===== src/rtl/param_array_if.sv =====
// param_array_if: request/response bundle between a cache datapath and its storage array
interface param_array_if #(
  parameter int WIDTH = 32,
  parameter int DEPTH = 8,
  parameter int GRAN  = 8
);
  localparam int LANES = WIDTH / GRAN;
  localparam int AW = $clog2(DEPTH);
  logic             flush;
  logic             load;
  logic [LANES-1:0] wmask;
  logic [AW-1:0]    windex;
  logic [WIDTH-1:0] datain;
  logic [AW-1:0]    rindex;
  logic [WIDTH-1:0] dataout;
  logic             ready;
  modport master(output flush, load, wmask, windex, datain, rindex, input dataout, ready);
  modport slave(input flush, load, wmask, windex, datain, rindex, output dataout, ready);
endinterface


===== src/rtl/param_array.sv =====
// param_array: lane-masked storage array with write-to-read bypass and self-clearing sweep
module param_array #(
  parameter int WIDTH = 32,
  parameter int DEPTH = 8,
  parameter int GRAN  = 8
) (
  input logic         clk,
  input logic         rst,
  param_array_if.slave bus
);
  localparam int LANES = WIDTH / GRAN;
  localparam int AW = $clog2(DEPTH);
  typedef enum logic {CLEAR, READY} state_t;
  state_t           state, state_d;
  logic [AW-1:0]    cnt, cnt_d;
  logic             clr_we, wr_en, bypass;
  logic [WIDTH-1:0] mem [DEPTH];
  logic [WIDTH-1:0] rd;
  // next-state: sweep entries one per edge; flush restarts the sweep and beats any load
  always_comb begin
    state_d = state;
    cnt_d = cnt;
    clr_we = 1'b0;
    wr_en = 1'b0;
    if (state == CLEAR) begin
      clr_we = 1'b1;
      cnt_d = bus.flush ? '0 : cnt + 1'b1;
      state_d = (!bus.flush && cnt == AW'(DEPTH - 1)) ? READY : CLEAR;
    end else if (bus.flush) begin
      state_d = CLEAR;
      cnt_d = '0;
    end else begin
      wr_en = bus.load;
    end
  end
  // state register; reset restarts the sweep from entry 0
  always_ff @(posedge clk) begin
    if (rst) begin
      state <= CLEAR;
      cnt <= '0;
    end else begin
      state <= state_d;
      cnt <= cnt_d;
    end
  end
  // storage: clear writes from the sweep, lane-masked writes when ready; nothing on a reset edge
  always_ff @(posedge clk) begin
    if (!rst && clr_we) mem[cnt] <= '0;
    else if (!rst && wr_en)
      for (int i = 0; i < LANES; i++)
        if (bus.wmask[i]) mem[bus.windex][i*GRAN +: GRAN] <= bus.datain[i*GRAN +: GRAN];
  end
  assign bus.ready = (state == READY) && !rst;
  assign bypass = bus.ready && bus.load && (bus.rindex == bus.windex);
  // read path: stored word with same-cycle write lanes merged in, forced to zero while not ready
  always_comb begin
    rd = mem[bus.rindex];
    for (int i = 0; i < LANES; i++)
      if (bypass && bus.wmask[i]) rd[i*GRAN +: GRAN] = bus.datain[i*GRAN +: GRAN];
  end
  assign bus.dataout = bus.ready ? rd : '0;
endmodule


===== src/flat_wrapper.sv =====
// flat-port wrapper written by rule: the top's interface ports become plain ports
module param_array_flat 
#(
  parameter int WIDTH = 32,
  parameter int DEPTH = 8,
  parameter int GRAN  = 8
)
  (clk, rst, bus_flush, bus_load, bus_wmask, bus_windex, bus_datain, bus_rindex, bus_dataout, bus_ready);
  param_array_if #(.WIDTH(WIDTH), .DEPTH(DEPTH), .GRAN(GRAN)) bus_i ();
  input logic clk;
  input logic rst;
  input wire logic [$bits(bus_i.flush)-1:0] bus_flush;
  input wire logic [$bits(bus_i.load)-1:0] bus_load;
  input wire logic [$bits(bus_i.wmask)-1:0] bus_wmask;
  input wire logic [$bits(bus_i.windex)-1:0] bus_windex;
  input wire logic [$bits(bus_i.datain)-1:0] bus_datain;
  input wire logic [$bits(bus_i.rindex)-1:0] bus_rindex;
  output wire logic [$bits(bus_i.dataout)-1:0] bus_dataout;
  output wire logic [$bits(bus_i.ready)-1:0] bus_ready;
  assign bus_i.flush = bus_flush;
  assign bus_i.load = bus_load;
  assign bus_i.wmask = bus_wmask;
  assign bus_i.windex = bus_windex;
  assign bus_i.datain = bus_datain;
  assign bus_i.rindex = bus_rindex;
  assign bus_dataout = bus_i.dataout;
  assign bus_ready = bus_i.ready;
  param_array #(.WIDTH(WIDTH), .DEPTH(DEPTH), .GRAN(GRAN)) u_core (.clk(clk), .rst(rst), .bus(bus_i));
endmodule

===== config.mk =====
export PLATFORM = asap7
export DESIGN_NAME = param_array_flat
export DESIGN_NICKNAME = d
export VERILOG_FILES = /design/src/rtl/param_array_if.sv /design/src/rtl/param_array.sv /design/src/flat_wrapper.sv
export SDC_FILE = /design/constraint.sdc
export NUM_CORES = 1
export LEC_CHECK = 0
export BUFFER_PORTS_ARGS = -buffer_cell BUFx3_ASAP7_75t_R
export CORE_MARGIN = 1.2
export CORE_UTILIZATION = 45
export CORNER = TC
export DETAILED_ROUTE_END_ITERATION = 8
export PLACE_DENSITY = 0.65
export REMOVE_ABC_BUFFERS = 1
export SETUP_SLACK_MARGIN = 10.0
export SLEW_MARGIN = 20
export SYNTH_ARGS = -nofsm -noshare
export SYNTH_HDL_FRONTEND = slang
export SYNTH_SLANG_ARGS = --single-unit
export TNS_END_PERCENT = 50

===== constraint.sdc =====
# times in ps, capacitances in fF
create_clock -name clk -period 325 [get_ports clk]
set_input_delay 65 -clock clk [delete_from_list [all_inputs] [get_ports clk]]
set_output_delay 65 -clock clk [all_outputs]
set_load 2 [all_outputs]

==> flow_summary.html, run 1 <==
<table>
<tr><th>Metric</th><th>Value</th></tr>
<tr><th colspan="2">Clock tree</th></tr>
<tr><td>Clock root buffer master</td><td>BUFx4_ASAP7_75t_R</td></tr>
<tr><td>Number of levels the H-tree was split into</td><td>1</td></tr>
<tr><td>Maximum clock path buffer count</td><td>3</td></tr>
<tr><td>CTS tree</td><td>done</td></tr>
<tr><td>Clk slew on worst S/H paths</td><td>17 ps</td></tr>
<tr><td>Later-pin clock latency in the skew report</td><td>just over 100 ps</td></tr>
<tr><td>TritonCTS Buffers</td><td>31</td></tr>
<tr><td># clock sinks</td><td>between 200 and 300</td></tr>
<tr><th colspan="2">Placed design</th></tr>
<tr><td>Weighted congestion reported at the end of routability-driven placement</td><td>around 0.57</td></tr>
<tr><td>Placed Cells incl. Taps</td><td>1,807</td></tr>
<tr><td>Quantity of I/O buffers inserted on ports</td><td>78</td></tr>
<tr><td>Placed cell area</td><td>214 sq um</td></tr>
<tr><td>Post-detail-place hpwl</td><td>3630 um</td></tr>
<tr><th colspan="2">Logic synthesis</th></tr>
<tr><td>Combinational family with the most area after synthesis</td><td>compound AO/OA/AOI/OAI gates</td></tr>
<tr><td>Xor/xnor share of the synthesized area</td><td>0.319%</td></tr>
<tr><td>Top area cells in the synthesized netlist</td><td>DFFHQNx1_ASAP7_75t_R, OA211x2_ASAP7_75t_R, OAI21x1_ASAP7_75t_R, NAND2x1_ASAP7_75t_R, AO21x1_ASAP7_75t_R</td></tr>
<tr><td>Synthesized flop and latch total</td><td>260</td></tr>
<tr><td>Gate count after technology mapping</td><td>1,607</td></tr>
<tr><td>Number of distinct library cell variants in the gate-level netlist after synthesis</td><td>22</td></tr>
<tr><td>Number of warning messages in the yosys log</td><td>1</td></tr>
<tr><td>Per-instance average area after synthesis</td><td>0.125 sq um</td></tr>
<tr><td>Fraction of the mapped netlist area in adder cells</td><td>0%</td></tr>
<tr><td>Proportion of netlist area held by the largest area contributor</td><td>between 30% and 40%</td></tr>
<tr><td>Simple-gate area share of the yosys netlist</td><td>19.6%</td></tr>
<tr><td>Area fraction in compound gates after synthesis</td><td>34.2%</td></tr>
<tr><td>Post-synth top area cell</td><td>DFFHQNx1_ASAP7_75t_R</td></tr>
<tr><td>Sequential fraction of the synthesis area</td><td>a little under two fifths</td></tr>
<tr><td>Post-synth design cell area</td><td>about 200 sq um</td></tr>
<tr><th colspan="2">Pwr</th></tr>
<tr><td>Peak VDD IR</td><td>3.93 mV</td></tr>
<tr><td>Leak Pwr</td><td>approximately 0.25 uW</td></tr>
<tr><td>Switching Share</td><td>24.5%</td></tr>
<tr><td>Switching power summed over all nets</td><td>about 530 uW</td></tr>
<tr><td>Power Internal</td><td>1640 uW</td></tr>
<tr><td>Combinational group share of total power</td><td>13.3%</td></tr>
<tr><td>Power share of the sequential group</td><td>49.8%</td></tr>
<tr><td>Cell Pwr Density</td><td>~9600 nW/um^2</td></tr>
<tr><td>Proportion of power drawn by the clock network</td><td>a little under two fifths</td></tr>
<tr><th colspan="2">Die</th></tr>
<tr><td>Die Outline Area</td><td>approximately 550 sq um</td></tr>
<tr><td>I/O pin count</td><td>79</td></tr>
<tr><td>Core box area</td><td>438 sq um</td></tr>
<tr><td>Standard-cell rows</td><td>77</td></tr>
<tr><td>DIE WIDTH</td><td>roughly 24 um</td></tr>
<tr><td>Initial core utilization</td><td>45.9%</td></tr>
<tr><td>Die height</td><td>~24 um</td></tr>
<tr><th colspan="2">Timing</th></tr>
<tr><td>Setup TNS</td><td>-2775 ps</td></tr>
<tr><td>Share of the clock period used by the worst path</td><td>127%</td></tr>
<tr><td>Period minus WS final</td><td>just over 400 ps</td></tr>
<tr><td>Number of setup violations in the final report</td><td>35</td></tr>
<tr><td>Final number of max-transition violations</td><td>0</td></tr>
<tr><td>Maximum frequency from static timing analysis</td><td>2420 MHz</td></tr>
<tr><td>Fin worst setup slack</td><td>-88.8 ps</td></tr>
<tr><td>Max Clock Skew</td><td>6.66 ps</td></tr>
<tr><td>Setup repair after global routing missed its margin</td><td>true</td></tr>
<tr><td>Max transition margin</td><td>69.3%</td></tr>
<tr><td>Final count of hold timing violations</td><td>0</td></tr>
<tr><td>Slew at the pin closest to its max-slew limit</td><td>98.1 ps</td></tr>
<tr><th colspan="2">Layout</th></tr>
<tr><td>Antenna diodes</td><td>0</td></tr>
<tr><td>Share of cells above drive strength 1</td><td>40.2%</td></tr>
<tr><td>Layout net count</td><td>1,756</td></tr>
<tr><td>Post-route non-filler standard cell count</td><td>1,888</td></tr>
<tr><td>Fillcell total</td><td>~2,300</td></tr>
<tr><td>Layout Utilization</td><td>51.9%</td></tr>
<tr><td>Final instance area</td><td>between 200 and 250 sq um</td></tr>
<tr><td>Area added between synthesis and finish</td><td>13.1%</td></tr>
<tr><th colspan="2">Drt</th></tr>
<tr><td>Detail Route Antenna Nets</td><td>0</td></tr>
<tr><td>Routed length on M4</td><td>611 um</td></tr>
<tr><td>Detail Route M3 WL</td><td>2540 um</td></tr>
<tr><td>Count of vias placed by the detailed router</td><td>roughly 16,000</td></tr>
<tr><td>Sum of routed wire length over all layers</td><td>5340 um</td></tr>
<tr><td>Length of the first detailed-routing pass in iterations</td><td>4</td></tr>
<tr><td>Number of violations reported at the end of detailed-routing iteration 0</td><td>331</td></tr>
<tr><td>Per-cell routed wire length</td><td>2.83 um</td></tr>
<tr><td>Detailed-route DRC error count</td><td>0</td></tr>
<tr><td>DRT M2 WL</td><td>~2100 um</td></tr>
<tr><td>Vias per Instance</td><td>8.37</td></tr>
<tr><th colspan="2">Outcome</th></tr>
<tr><td>Outcome</td><td>complete, but fails checks</td></tr>
<tr><td>Failing checks</td><td>negative setup slack</td></tr>
<tr><th colspan="2">Worst setup path</th></tr>
<tr><td>Count of cells along the worst register-to-register path</td><td>8</td></tr>
<tr><td>Data required time at the worst endpoint</td><td>260 ps</td></tr>
<tr><td>FF-to-FF Start</td><td>u_core.state$_SDFF_PP0_</td></tr>
<tr><td>Maximum fanout count along the critical path</td><td>9</td></tr>
<tr><td>Startpoint-to-endpoint class of the critical path</td><td>reg -&gt; out</td></tr>
<tr><td>R2r setup slk</td><td>-0.1 ps</td></tr>
<tr><td>CP Capture Type</td><td>output port</td></tr>
<tr><td>Worst reg2reg path endpoint</td><td>u_core.mem[4][25]$_DFFE_PP_</td></tr>
<tr><td>Critical path startpoint category</td><td>register</td></tr>
<tr><td>Crit path DAT</td><td>349 ps</td></tr>
<tr><th colspan="2">Worst hold path</th></tr>
<tr><td>Hold-critical path endpoint</td><td>u_core.cnt[1]$_SDFFE_PP0P_</td></tr>
<tr><td>Worst hold path type</td><td>in -&gt; reg</td></tr>
<tr><td>Min-Delay Startpoint</td><td>rst</td></tr>
<tr><td>Number of cells on the worst hold path</td><td>4</td></tr>
<tr><th colspan="2">Job</th></tr>
<tr><td>Max-cap violation count</td><td>0</td></tr>
<tr><th colspan="2">Global route</th></tr>
<tr><td>Global-route wire length before repair</td><td>7820 um</td></tr>
<tr><td>Overall track demand over capacity in global routing</td><td>between 10% and 20%</td></tr>
<tr><td>Residual overflow from global routing</td><td>0</td></tr>
<tr><td>Pin count of the biggest net entering global routing</td><td>37</td></tr>
<tr><td>Via count of the first global-routing pass</td><td>13,993</td></tr>
</table>
-- cells in the final DEF (no fill, tap or decap), types with 13 or more instances in the layout --
cell type	count
NAND2x2_ASAP7_75t_R	13
AO21x2_ASAP7_75t_R	32
INVx1_ASAP7_75t_R	139
OAI21x1_ASAP7_75t_R	128
AND3x1_ASAP7_75t_R	37
AND4x2_ASAP7_75t_R	13
OA211x2_ASAP7_75t_R	196
BUFx4f_ASAP7_75t_R	16
BUFx6f_ASAP7_75t_R	70
BUFx3_ASAP7_75t_R	107
DFFHQNx1_ASAP7_75t_R	260
OA21x2_ASAP7_75t_R	128
BUFx8_ASAP7_75t_R	29
NAND2x1_ASAP7_75t_R	151
BUFx2_ASAP7_75t_R	28
AND4x1_ASAP7_75t_R	28
NOR2x2_ASAP7_75t_R	33
OR3x1_ASAP7_75t_R	132
AO21x1_ASAP7_75t_R	156
-- worst max path at each step --
| stage | start | end | slack, ps | cells after the start |
|---|---|---|---|---|
| 2_1_floorplan | u_core.state$_SDFF_PP0_ | u_core.mem[0][24]$_DFFE_PP_ | -486 | 5 |
| 3_3_place_gp | bus_rindex[1] | bus_dataout[9] | -46 | 8 |
| 3_5_place_dp | bus_rindex[1] | bus_dataout[11] | -48 | 8 |
| 4_1_cts | u_core.state$_SDFF_PP0_ | bus_dataout[5] | -89 | 7 |
| 5_1_grt | u_core.state$_SDFF_PP0_ | bus_dataout[27] | -104 | 7 |
| 6_report | u_core.state$_SDFF_PP0_ | bus_dataout[1] | -89 | 7 |
-- power by group through the flow --
stage	clock network (uW)	registers, uW	logic (uW)
global placement	0	1110	279
CTS	805	1080	283
global route	840	1080	301
detailed placement	0	1110	281
floorplan	0	1110	192
finish	803	1080	288
-- synth_stat cells --
cell type / instances
NAND2x1_ASAP7_75t_R: 164
AO21x1_ASAP7_75t_R: 156
AND2x2_ASAP7_75t_R: 11
AND5x1_ASAP7_75t_R: 1
BUFx3_ASAP7_75t_R: 13
OR3x1_ASAP7_75t_R: 132
AND4x1_ASAP7_75t_R: 35
DFFHQNx1_ASAP7_75t_R: 260
AO31x2_ASAP7_75t_R: 4
AND3x1_ASAP7_75t_R: 37
AO21x2_ASAP7_75t_R: 32
AND4x2_ASAP7_75t_R: 4
OA211x2_ASAP7_75t_R: 196
OA21x2_ASAP7_75t_R: 128
OAI21x1_ASAP7_75t_R: 128
BUFx2_ASAP7_75t_R: 121
OR4x1_ASAP7_75t_R: 2
XNOR2x2_ASAP7_75t_R: 4
BUFx6f_ASAP7_75t_R: 3
NOR2x1_ASAP7_75t_R: 9
NOR2x2_ASAP7_75t_R: 28
INVx1_ASAP7_75t_R: 139
-- layer usage --
metal	global-route usage, %	part of all wire, %	vias to the layer above
M2	26.0	38	8769
M3	22.0	47	1039
M1	-	-	5877
M4	3.18	11	109
M5	1.98	2.5	0
M6	0	0	0
M7	0	0	-
-- layout make-up --
class | instances | area (sq um) | area share (%)
Tap cell | 154 | 4.49 | 1.98
Timing Repair Buffer | 205 | 22.6 | 9.93
Sequential cell | 260 | 75.8 | 33.3
Clock inverter | 1 | 0.0729 | 0.0321
Multi-Input combinational cell | 1073 | 110 | 48.5
Clock buffer | 56 | 8.08 | 3.55
Inverter | 139 | 6.08 | 2.67
-- through the flow --
stage / total power [uW] / setup WS [ps] / hold slack, ps
global route: 2220 / -104 / 0.225
detailed placement: 1390 / -48.1 / 64.8
finish: 2170 / -88.8 / 5.43
floorplan: 1300 / -486 / 63.6
global placement: 1390 / -46.0 / 64.9
CTS: 2170 / -89.4 / 0.660
-- critical path: stages (launching register included) --
cell and delay [ps]:
DFFHQNx1_ASAP7_75t_R 62, NOR2x2_ASAP7_75t_R 18, AND5x2_ASAP7_75t_R 42, BUFx6f_ASAP7_75t_R 26
BUFx6f_ASAP7_75t_R 24, AND3x1_ASAP7_75t_R 26, OA21x2_ASAP7_75t_R 22, BUFx3_ASAP7_75t_R 18
-- cells by family after synthesis --
kind of cell / Yosys count
xor gates and xnor gates: 4
AOI/OAI and AO/OA: 644
and+or+nand+nor: 423
buffers and inverters: 276
DFF: 260
-- timing repair --
item | CTS | global route
pin swaps | 24 | 16
hold buffers | 3 | 13
setup endpoints to repair | 49 | 83
resized for setup | 23 | 50
endpoints found under the hold margin | 7 | 35
setup buffers | 0 | 3
gates cloned | 1 | 5
-- flip-flops by register name (all words and copies together), names as in the netlist --
register	count
u_core.mem	256
u_core.cnt	3
u_core.state	1
No activity file was read; power rests on OpenSTA's default activity.
==> inputs of run 2 (changes only) <==
--- a/config.mk
+++ b/config.mk
@@ -5,8 +5,9 @@
 export SDC_FILE = /design/constraint.sdc
 export NUM_CORES = 1
 export LEC_CHECK = 0
+export ABC_AREA = 1
 export BUFFER_PORTS_ARGS = -buffer_cell BUFx3_ASAP7_75t_R
-export CORE_MARGIN = 1.2
+export CORE_MARGIN = 1.5
 export CORE_UTILIZATION = 45
 export CORNER = TC
 export DETAILED_ROUTE_END_ITERATION = 8
==> constraint.sdc (replaced) <==
# times in ps, capacitances in fF
create_clock -name clk -period 325 [get_ports clk]
set_input_delay 48.75 -clock clk [delete_from_list [all_inputs] [get_ports clk]]
set_output_delay 48.75 -clock clk [all_outputs]
set_load 2 [all_outputs]
==> run 2 against run 1 <==
Effect of this change: the flow still finishes with violations (negative setup slack); final area rose by 26%; sequential power fell by 12%; final cell count rose by 22%; sequential cell count did not move; worst hold slack improved by 13 ps; clock-buffer cell count fell by 30; synthesized cell count rose by 26%; wire length rose by 20%; critical path depth rose by 7; via count rose by 15%; critical path type is now reg -> reg.
==> flow_summary.html, run 2 <==
<table>
<tr><th>Metric</th><th>Value</th></tr>
<tr><th colspan="2">Logic synthesis</th></tr>
<tr><td>Ys async rst share</td><td>0% (unchanged)</td></tr>
<tr><td>Post-synth top area cell</td><td>DFFHQNx1_ASAP7_75t_R (unchanged)</td></tr>
<tr><td>Synthesized flop and latch total</td><td>260 (unchanged)</td></tr>
<tr><td>Sequential fraction of the synthesis area</td><td>30.5% (was 37.7%)</td></tr>
<tr><td>Top area cells in the synthesized netlist</td><td>DFFHQNx1_ASAP7_75t_R, NAND3x1_ASAP7_75t_R, OAI21x1_ASAP7_75t_R, NAND2x1_ASAP7_75t_R, OA21x2_ASAP7_75t_R (was DFFHQNx1_ASAP7_75t_R, OA211x2_ASAP7_75t_R, OAI21x1_ASAP7_75t_R, NAND2x1_ASAP7_75t_R, AO21x1_ASAP7_75t_R)</td></tr>
<tr><td>Number of warning messages in the yosys log</td><td>1 (unchanged)</td></tr>
<tr><td>Primary FF master, synth</td><td>DFFHQNx1_ASAP7_75t_R (unchanged)</td></tr>
<tr><td>Gate count after technology mapping</td><td>2,030 (was 1,607)</td></tr>
<tr><td>Post-synth design cell area</td><td>249 sq um (was 201 sq um)</td></tr>
<tr><td>Commonest cells post-synth</td><td>INVx1_ASAP7_75t_R, OAI21x1_ASAP7_75t_R, NAND2x1_ASAP7_75t_R (was DFFHQNx1_ASAP7_75t_R, OA211x2_ASAP7_75t_R, NAND2x1_ASAP7_75t_R)</td></tr>
<tr><td>Number of distinct library cell variants in the gate-level netlist after synthesis</td><td>22 (unchanged)</td></tr>
<tr><td>Per-instance average area after synthesis</td><td>0.123 sq um (was 0.125 sq um)</td></tr>
<tr><td>Most common cell in the netlist</td><td>INVx1_ASAP7_75t_R (was DFFHQNx1_ASAP7_75t_R)</td></tr>
<tr><td>Proportion of netlist area held by the largest area contributor</td><td>30.5% (was 37.7%)</td></tr>
<tr><th colspan="2">Layout</th></tr>
<tr><td>Biggest regs</td><td>u_core.mem: 256 flops, u_core.cnt: 3 flops, u_core.state: 1 flops (unchanged)</td></tr>
<tr><td>Top reg by flops</td><td>u_core.mem (unchanged)</td></tr>
<tr><td>Flip-flop count of the largest register, all copies and words added</td><td>256 (unchanged)</td></tr>
<tr><td>Layout Utilization</td><td>52.6% (was 51.9%)</td></tr>
<tr><td>Final instance area</td><td>287 sq um (was 227 sq um)</td></tr>
<tr><td>Layout net count</td><td>2,175 (was 1,756)</td></tr>
<tr><td>Share of cells above drive strength 1</td><td>24.7% (was 40.2%)</td></tr>
<tr><td>Most common cell after layout, fill and taps aside</td><td>OAI21x1_ASAP7_75t_R (was DFFHQNx1_ASAP7_75t_R)</td></tr>
<tr><td>Top library cells by usage in the layout, fill and taps aside</td><td>OAI21x1_ASAP7_75t_R, INVx1_ASAP7_75t_R, DFFHQNx1_ASAP7_75t_R (was DFFHQNx1_ASAP7_75t_R, OA211x2_ASAP7_75t_R, AO21x1_ASAP7_75t_R)</td></tr>
<tr><td>Post-route non-filler standard cell count</td><td>2,309 (was 1,888)</td></tr>
<tr><td>Area added between synthesis and finish</td><td>15.3% (was 13.1%)</td></tr>
<tr><td>Antenna diodes</td><td>0 (unchanged)</td></tr>
<tr><th colspan="2">Timing</th></tr>
<tr><td>Slew at the pin closest to its max-slew limit</td><td>169 ps (was 98.1 ps)</td></tr>
<tr><td>Final count of hold timing violations</td><td>0 (unchanged)</td></tr>
<tr><td>Period minus WS final</td><td>395 ps (was 414 ps)</td></tr>
<tr><td>Fin worst setup slack</td><td>-70.4 ps (was -88.8 ps)</td></tr>
<tr><td>Final number of max-transition violations</td><td>0 (unchanged)</td></tr>
<tr><td>Hold Slack</td><td>18.6 ps (was 5.43 ps)</td></tr>
<tr><td>Setup TNS</td><td>-15,961 ps (was -2775 ps)</td></tr>
<tr><td>Maximum frequency from static timing analysis</td><td>2530 MHz (was 2420 MHz)</td></tr>
<tr><td>Max Clock Skew</td><td>6.93 ps (was 6.66 ps)</td></tr>
<tr><td>Max transition margin</td><td>47.2% (was 69.3%)</td></tr>
<tr><td>Setup repair after global routing missed its margin</td><td>true (unchanged)</td></tr>
<tr><td>Number of setup violations in the final report</td><td>289 (was 35)</td></tr>
<tr><td>Share of the clock period used by the worst path</td><td>122% (was 127%)</td></tr>
<tr><th colspan="2">Global route</th></tr>
<tr><td>Overall track demand over capacity in global routing</td><td>10.7% (was 10.9%)</td></tr>
<tr><td>Via count of the first global-routing pass</td><td>16,151 (was 13,993)</td></tr>
<tr><td>Residual overflow from global routing</td><td>0 (unchanged)</td></tr>
<tr><td>Pin count of the biggest net entering global routing</td><td>65 (was 37)</td></tr>
<tr><td>Global-route wire length before repair</td><td>9470 um (was 7820 um)</td></tr>
<tr><th colspan="2">Pwr</th></tr>
<tr><td>Cell Pwr Density</td><td>7000 nW/um^2 (was 9550 nW/um^2)</td></tr>
<tr><td>Peak VDD IR</td><td>3.24 mV (was 3.93 mV)</td></tr>
<tr><td>Leak Pwr</td><td>0.287 uW (was 0.247 uW)</td></tr>
<tr><td>Switching Share</td><td>25.8% (was 24.5%)</td></tr>
<tr><td>Switching power summed over all nets</td><td>517 uW (was 531 uW)</td></tr>
<tr><td>Proportion of power drawn by the clock network</td><td>39.2% (was 37.0%)</td></tr>
<tr><td>Power Internal</td><td>1490 uW (was 1640 uW)</td></tr>
<tr><td>Power share of the sequential group</td><td>47.4% (was 49.8%)</td></tr>
<tr><td>Combinational group share of total power</td><td>13.4% (was 13.3%)</td></tr>
<tr><th colspan="2">Clock tree</th></tr>
<tr><td>Later-pin clock latency in the skew report</td><td>85 ps (was 103 ps)</td></tr>
<tr><td>Number of hold buffers added after cts</td><td>0 (was 3)</td></tr>
<tr><td>TritonCTS Buffers</td><td>17 (was 31)</td></tr>
<tr><td>Clock root buffer master</td><td>BUFx8_ASAP7_75t_R (was BUFx4_ASAP7_75t_R)</td></tr>
<tr><td>Number of levels the H-tree was split into</td><td>1 (unchanged)</td></tr>
<tr><td># clock sinks</td><td>260 (unchanged)</td></tr>
<tr><td>Maximum clock path buffer count</td><td>3 (unchanged)</td></tr>
<tr><td>Clk slew on worst S/H paths</td><td>17 ps (about the same)</td></tr>
<tr><td>CTS tree</td><td>done (unchanged)</td></tr>
<tr><th colspan="2">Job</th></tr>
<tr><td>Max-cap violation count</td><td>0 (unchanged)</td></tr>
<tr><th colspan="2">Worst setup path</th></tr>
<tr><td>Crit path DAT</td><td>464 ps (was 349 ps)</td></tr>
<tr><td>First element of the critical path</td><td>u_core.state$_SDFF_PP0_ (unchanged)</td></tr>
<tr><td>Maximum fanout count along the critical path</td><td>8 (was 9)</td></tr>
<tr><td>Data required time at the worst endpoint</td><td>393 ps (was 260 ps)</td></tr>
<tr><td>FF-to-FF Start</td><td>u_core.state$_SDFF_PP0_ (unchanged)</td></tr>
<tr><td>Startpoint-to-endpoint class of the critical path</td><td>reg -&gt; reg (was reg -&gt; out)</td></tr>
<tr><td>Critical path startpoint category</td><td>register (unchanged)</td></tr>
<tr><td>CP Capture Type</td><td>register (was output port)</td></tr>
<tr><th colspan="2">Die</th></tr>
<tr><td>Core box area</td><td>545 sq um (was 438 sq um)</td></tr>
<tr><td>Initial core utilization</td><td>45.6% (was 45.9%)</td></tr>
<tr><td>Standard-cell rows</td><td>86 (was 77)</td></tr>
<tr><td>Die Outline Area</td><td>703 sq um (was 554 sq um)</td></tr>
<tr><td>I/O pin count</td><td>79 (unchanged)</td></tr>
<tr><td>DIE WIDTH</td><td>26.5 um (was 23.5 um)</td></tr>
<tr><td>Die height</td><td>26.5 um (was 23.5 um)</td></tr>
<tr><th colspan="2">Drt</th></tr>
<tr><td>Detailed-route DRC error count</td><td>0 (unchanged)</td></tr>
<tr><td>Length of the first detailed-routing pass in iterations</td><td>6 (was 4)</td></tr>
<tr><td>Sum of routed wire length over all layers</td><td>6430 um (was 5340 um)</td></tr>
<tr><td>Detail Route Antenna Nets</td><td>0 (unchanged)</td></tr>
<tr><td>Per-cell routed wire length</td><td>2.78 um (was 2.83 um)</td></tr>
<tr><td>Count of vias placed by the detailed router</td><td>18,107 (was 15,794)</td></tr>
<tr><td>Number of violations reported at the end of detailed-routing iteration 0</td><td>268 (was 331)</td></tr>
<tr><td>Vias per Instance</td><td>7.84 (was 8.37)</td></tr>
<tr><th colspan="2">Placed design</th></tr>
<tr><td>Post-detail-place hpwl</td><td>3910 um (was 3630 um)</td></tr>
<tr><td>Placed cell area</td><td>264 sq um (was 214 sq um)</td></tr>
<tr><td>Quantity of I/O buffers inserted on ports</td><td>78 (unchanged)</td></tr>
<tr><td>Weighted congestion reported at the end of routability-driven placement</td><td>0.582 (was 0.573)</td></tr>
<tr><td>Placed Cells incl. Taps</td><td>2,226 (was 1,807)</td></tr>
<tr><th colspan="2">Outcome</th></tr>
<tr><td>Outcome</td><td>complete, but fails checks (unchanged)</td></tr>
<tr><td>Failing checks</td><td>negative setup slack (unchanged)</td></tr>
<tr><th colspan="2">Worst hold path</th></tr>
<tr><td>Min-Delay Startpoint</td><td>rst (unchanged)</td></tr>
<tr><td>Worst hold path type</td><td>in -&gt; reg (unchanged)</td></tr>
</table>
[run 2: cell count changes in the layout (fill, tap and decap cells not counted), moves of 29 or more]
cell and change:
OA211x2_ASAP7_75t_R -196, BUFx6f_ASAP7_75t_R +30, NOR2x2_ASAP7_75t_R -29, OR3x1_ASAP7_75t_R -91, AO21x1_ASAP7_75t_R -40, NAND3x1_ASAP7_75t_R +233
OAI21x1_ASAP7_75t_R +149, NAND2x1_ASAP7_75t_R +106, NOR2x1_ASAP7_75t_R +96, INVx1_ASAP7_75t_R +133
[run 2: final timing paths]
| check | to | slack (ps) | cells past startpoint |
|---|---|---|---|
| worst max register to register | u_core.mem[4][7]$_DFFE_PP_ | -70 | 14 |
| worst max-delay path | u_core.mem[4][7]$_DFFE_PP_ | -70 | 14 |
| worst min-delay path | u_core.state$_SDFF_PP0_ | 19 | 4 |
| worst min register to register | u_core.mem[6][11]$_DFFE_PP_ | 60 | 3 |
[run 2: routing by layer]
layer  up-vias  routed length (um)  global-route usage [%]
M5           4                 103                    1.37
M4          87                 732                    2.21
M3        1050                3200                    22.3
M7           -                   0                       0
M1        6708                   -                       -
M2       10258                2390                    25.9
M6           0                   1                       0
[run 2: layout make-up]
cell class	count	area (sq um)
fill	2747	259
sequential	260	75.8
multi-input combinational	1300	150
clock buffer	26	6.75
tap	172	5.02
timing repair buffer	269	36.3
clock inverter	1	0.0729
inverter	281	12.5
[run 2: kinds of logic after synthesis]
group | count (synthesis) | share of synthesized area, %
xor gates and xnor gates | 3 | 0.193
buffers and inverters | 470 | 11.1
AOI/OAI and AO/OA | 550 | 24.1
DFF | 260 | 30.5
and+or+nand+nor | 747 | 34.2
[run 2: timing repair]
action,in CTS,in global routing
gates cloned,23,3
gates resized for setup,101,62
pin swaps,18,140
setup endpoints to repair,288,289
setup buffers,19,14
[run 2: worst max-delay path, stage by stage, from the launching register on]
cell and delay, ps:
DFFHQNx1_ASAP7_75t_R 63, NOR2x2_ASAP7_75t_R 19, BUFx3_ASAP7_75t_R 22, BUFx6f_ASAP7_75t_R 17
NAND2x2_ASAP7_75t_R 12, AOI211x1_ASAP7_75t_R 18, BUFx3_ASAP7_75t_R 35, OAI21x1_ASAP7_75t_R 19
OAI21x1_ASAP7_75t_R 30, BUFx3_ASAP7_75t_R 35, NOR3x2_ASAP7_75t_R 20, BUFx6f_ASAP7_75t_R 25
BUFx12f_ASAP7_75t_R 20, NAND3x1_ASAP7_75t_R 15, NAND2x1_ASAP7_75t_R 14
[run 2: power groups by stage]
| stage | Sequential, uW | Combinational, uW | Clock [uW] |
|---|---|---|---|
| floorplan | 982 | 130 | 0 |
| global placement | 982 | 238 | 0 |
| detailed placement | 982 | 238 | 0 |
| CTS | 952 | 259 | 789 |
| global route | 948 | 276 | 814 |
| finish | 951 | 269 | 787 |
[run 2: stage by stage]
stage          total power, uW  setup WS, ps
3_5_place_dp              1220         -51.2
5_1_grt                   2040         -79.1
6_report                  2010         -70.4
2_1_floorplan             1110          -828
3_3_place_gp              1220         -49.6
4_1_cts                   2000         -69.7
==> inputs of run 3 (changes only) <==
--- a/config.mk
+++ b/config.mk
@@ -7,11 +7,13 @@
 export LEC_CHECK = 0
 export ABC_AREA = 1
 export BUFFER_PORTS_ARGS = -buffer_cell BUFx3_ASAP7_75t_R
+export CELL_PAD_IN_SITES_DETAIL_PLACEMENT = 1
+export CELL_PAD_IN_SITES_GLOBAL_PLACEMENT = 2
 export CORE_MARGIN = 1.5
-export CORE_UTILIZATION = 45
+export CORE_UTILIZATION = 37
 export CORNER = TC
 export DETAILED_ROUTE_END_ITERATION = 8
-export PLACE_DENSITY = 0.65
+export PLACE_DENSITY = 0.77
 export REMOVE_ABC_BUFFERS = 1
 export SETUP_SLACK_MARGIN = 10.0
 export SLEW_MARGIN = 20
==> run 3 against run 2 <==
Effect of this change: the run still ends with negative setup slack unresolved; via count grew 1.4%; wire length grew 10%; global-route usage shrank 0.90 points; sequential cell count is the same; worst setup slack lost 18 ps; register-to-register slack lost 2 ps; final area grew 1.3%; clock power shrank 6.5%; fmax shrank 4.3%; clock-buffer cell count shrank 3; sequential power is essentially flat; first-iteration DRC count shrank 18%; critical path type is now reg -> out; largest cell class unchanged; largest power group unchanged.
==> flow_summary.html, run 3 (same netlist as run 2, synthesis figures left out) <==
<table>
<tr><th>Metric</th><th>Value</th></tr>
<tr><th colspan="2">Layout</th></tr>
<tr><td>Area added between synthesis and finish</td><td>16.7% (was 15.3%)</td></tr>
<tr><td>Biggest regs</td><td>u_core.mem: 256 flops, u_core.cnt: 3 flops, u_core.state: 1 flops (unchanged)</td></tr>
<tr><td>Top library cells by usage in the layout, fill and taps aside</td><td>OAI21x1_ASAP7_75t_R, INVx1_ASAP7_75t_R, DFFHQNx1_ASAP7_75t_R (unchanged)</td></tr>
<tr><td>Most common cell after layout, fill and taps aside</td><td>OAI21x1_ASAP7_75t_R (unchanged)</td></tr>
<tr><td>Flip-flop count of the largest register, all copies and words added</td><td>256 (unchanged)</td></tr>
<tr><td>Layout net count</td><td>2,200 (was 2,175)</td></tr>
<tr><td>Layout Utilization</td><td>43.7% (was 52.6%)</td></tr>
<tr><td>Top reg by flops</td><td>u_core.mem (unchanged)</td></tr>
<tr><td>Share of cells above drive strength 1</td><td>24.6% (was 24.7%)</td></tr>
<tr><td>Antenna diodes</td><td>0 (unchanged)</td></tr>
<tr><th colspan="2">Timing</th></tr>
<tr><td>Max transition margin</td><td>52.3% (was 47.2%)</td></tr>
<tr><td>Period minus WS final</td><td>413 ps (was 395 ps)</td></tr>
<tr><td>Share of the clock period used by the worst path</td><td>127% (was 122%)</td></tr>
<tr><td>Fin worst setup slack</td><td>-88.1 ps (was -70.4 ps)</td></tr>
<tr><td>Maximum frequency from static timing analysis</td><td>2420 MHz (was 2530 MHz)</td></tr>
<tr><td>Setup repair after global routing missed its margin</td><td>true (unchanged)</td></tr>
<tr><td>Number of setup violations in the final report</td><td>288 (was 289)</td></tr>
<tr><td>Final number of max-transition violations</td><td>0 (unchanged)</td></tr>
<tr><td>Final count of hold timing violations</td><td>0 (unchanged)</td></tr>
<tr><td>Setup TNS</td><td>-17,709 ps (was -15,961 ps)</td></tr>
<tr><td>Max Clock Skew</td><td>7.25 ps (was 6.93 ps)</td></tr>
<tr><td>Slew at the pin closest to its max-slew limit</td><td>153 ps (was 169 ps)</td></tr>
<tr><th colspan="2">Die</th></tr>
<tr><td>DIE WIDTH</td><td>28.9 um (was 26.5 um)</td></tr>
<tr><td>Standard-cell rows</td><td>95 (was 86)</td></tr>
<tr><td>Core box area</td><td>665 sq um (was 545 sq um)</td></tr>
<tr><td>Initial core utilization</td><td>37.4% (was 45.6%)</td></tr>
<tr><td>Die Outline Area</td><td>837 sq um (was 703 sq um)</td></tr>
<tr><td>I/O pin count</td><td>79 (unchanged)</td></tr>
<tr><td>Die height</td><td>28.9 um (was 26.5 um)</td></tr>
<tr><th colspan="2">Global route</th></tr>
<tr><td>Via count of the first global-routing pass</td><td>16,736 (was 16,151)</td></tr>
<tr><td>Global-route wire length before repair</td><td>10,200 um (was 9470 um)</td></tr>
<tr><td>Pin count of the biggest net entering global routing</td><td>65 (unchanged)</td></tr>
<tr><td>Residual overflow from global routing</td><td>0 (unchanged)</td></tr>
<tr><td>Overall track demand over capacity in global routing</td><td>9.84% (was 10.7%)</td></tr>
<tr><th colspan="2">Drt</th></tr>
<tr><td>Detailed-route DRC error count</td><td>0 (unchanged)</td></tr>
<tr><td>Sum of routed wire length over all layers</td><td>7070 um (was 6430 um)</td></tr>
<tr><td>Length of the first detailed-routing pass in iterations</td><td>4 (was 6)</td></tr>
<tr><td>Number of violations reported at the end of detailed-routing iteration 0</td><td>221 (was 268)</td></tr>
<tr><td>Vias per Instance</td><td>7.65 (was 7.84)</td></tr>
<tr><td>Count of vias placed by the detailed router</td><td>18,367 (was 18,107)</td></tr>
<tr><td>Per-cell routed wire length</td><td>2.95 um (was 2.78 um)</td></tr>
<tr><td>Detail Route Antenna Nets</td><td>0 (unchanged)</td></tr>
<tr><th colspan="2">Outcome</th></tr>
<tr><td>Failing checks</td><td>negative setup slack (unchanged)</td></tr>
<tr><td>Outcome</td><td>complete, but fails checks (unchanged)</td></tr>
<tr><th colspan="2">Clock tree</th></tr>
<tr><td>Clk slew on worst S/H paths</td><td>25 ps (was 17 ps)</td></tr>
<tr><td>Later-pin clock latency in the skew report</td><td>87 ps (was 85 ps)</td></tr>
<tr><td>Clock root buffer master</td><td>BUFx8_ASAP7_75t_R (unchanged)</td></tr>
<tr><td># clock sinks</td><td>260 (unchanged)</td></tr>
<tr><td>CTS tree</td><td>done (unchanged)</td></tr>
<tr><td>Number of levels the H-tree was split into</td><td>1 (unchanged)</td></tr>
<tr><td>Maximum clock path buffer count</td><td>3 (unchanged)</td></tr>
<tr><td>TritonCTS Buffers</td><td>17 (unchanged)</td></tr>
<tr><th colspan="2">Worst setup path</th></tr>
<tr><td>Data required time at the worst endpoint</td><td>276 ps (was 393 ps)</td></tr>
<tr><td>CP Capture Type</td><td>output port (was register)</td></tr>
<tr><td>Startpoint-to-endpoint class of the critical path</td><td>reg -&gt; out (was reg -&gt; reg)</td></tr>
<tr><td>Critical path startpoint category</td><td>register (unchanged)</td></tr>
<tr><td>Crit path DAT</td><td>364 ps (was 464 ps)</td></tr>
<tr><td>R2r setup slk</td><td>-72 ps (was -70 ps)</td></tr>
<tr><td>Maximum fanout count along the critical path</td><td>6 (was 8)</td></tr>
<tr><th colspan="2">Job</th></tr>
<tr><td>Max-cap violation count</td><td>0 (unchanged)</td></tr>
<tr><th colspan="2">Placed design</th></tr>
<tr><td>Quantity of I/O buffers inserted on ports</td><td>78 (unchanged)</td></tr>
<tr><td>Weighted congestion reported at the end of routability-driven placement</td><td>0.546 (was 0.582)</td></tr>
<tr><td>Post-detail-place hpwl</td><td>4390 um (was 3910 um)</td></tr>
<tr><th colspan="2">Pwr</th></tr>
<tr><td>Leak Pwr</td><td>0.297 uW (was 0.287 uW)</td></tr>
<tr><td>Overall power</td><td>1950 uW (was 2010 uW)</td></tr>
<tr><td>Peak VDD IR</td><td>3.64 mV (was 3.24 mV)</td></tr>
<tr><td>Cell Pwr Density</td><td>6720 nW/um^2 (was 7000 nW/um^2)</td></tr>
<tr><th colspan="2">Worst hold path</th></tr>
<tr><td>Worst hold path type</td><td>in -&gt; reg (unchanged)</td></tr>
</table>
[run 3: changes by cell type in the layout (fill, tap and decap cells not counted), sizes merged]
cell	before	now
INV	282	285
BUF	295	317
CKINVDC	0	1
[run 3: power breakdown]
| group | total [uW] | internal (uW) | switching (uW) |
|---|---|---|---|
| Clock | 736 | 370 | 367 |
| Sequential | 949 | 949 | 0.436 |
| Combinational | 266 | 101 | 165 |
| Total | 1950 | 1420 | 532 |
[run 3: through the flow]
stage	cell area [sq um]	setup WS [ps]	std cells	hold slack, ps
3_5_place_dp	267	-41.2	2307	62.1
6_report	290	-88.1	2401	10.8
2_1_floorplan	234	-828	1841	60.5
5_1_grt	290	-101	2401	11.4
3_3_place_gp	267	-33.2	2307	61.3
4_1_cts	287	-85.4	2383	13.0
[run 3: cell type report]
class	instances	area, sq um
repair buffers	294	39.8
well taps	238	6.94
fillers	4008	374
inverters	281	12.5
clock buffers	23	5.67
flip-flops and latches	260	75.8
clock inverters	5	0.671
multi-input cells	1300	149
[run 3: worst max-delay path: stages (launching register included)]
cell	delay, ps
DFFHQNx1_ASAP7_75t_R	65
NOR2x2_ASAP7_75t_R	20
BUFx6f_ASAP7_75t_R	21
AND5x2_ASAP7_75t_R	23
BUFx6f_ASAP7_75t_R	20
NAND2x2_ASAP7_75t_R	18
BUFx6f_ASAP7_75t_R	24
BUFx6f_ASAP7_75t_R	20
AND3x1_ASAP7_75t_R	25
NOR2x1_ASAP7_75t_R	11
BUFx3_ASAP7_75t_R	21
[run 3: final timing paths]
path	start	end	cells after the start
setup / recovery	u_core.state$_SDFF_PP0_	bus_dataout[10]	10
hold reg to reg	u_core.mem[6][12]$_DFFE_PP_	u_core.mem[6][12]$_DFFE_PP_	3
hold / removal	bus_datain[11]	u_core.mem[5][11]$_DFFE_PP_	4
setup reg to reg	u_core.state$_SDFF_PP0_	u_core.mem[3][18]$_DFFE_PP_	14
[run 3: layer usage]
metal	track usage [%]	vias to the layer above	part of all wire [%]	wire, um
M2	23.2	10659	39	2770
M3	21.4	830	51	3640
M5	1.07	0	1.5	107
M4	1.52	97	7.8	555
M6	0	0	0	0
M7	0	-	0	0
M1	-	6781	-	-
[run 3: repair_timing]
| action | CTS | global route |
|---|---|---|
| resized for setup | 165 | 30 |
| pin swaps | 23 | 25 |
| hold endpoints to repair | 0 | 0 |
| setup endpoints to repair | 288 | 289 |
| cloned | 27 | 4 |
| setup buffers | 21 | 15 |
| hold buffers | 0 | 0 |
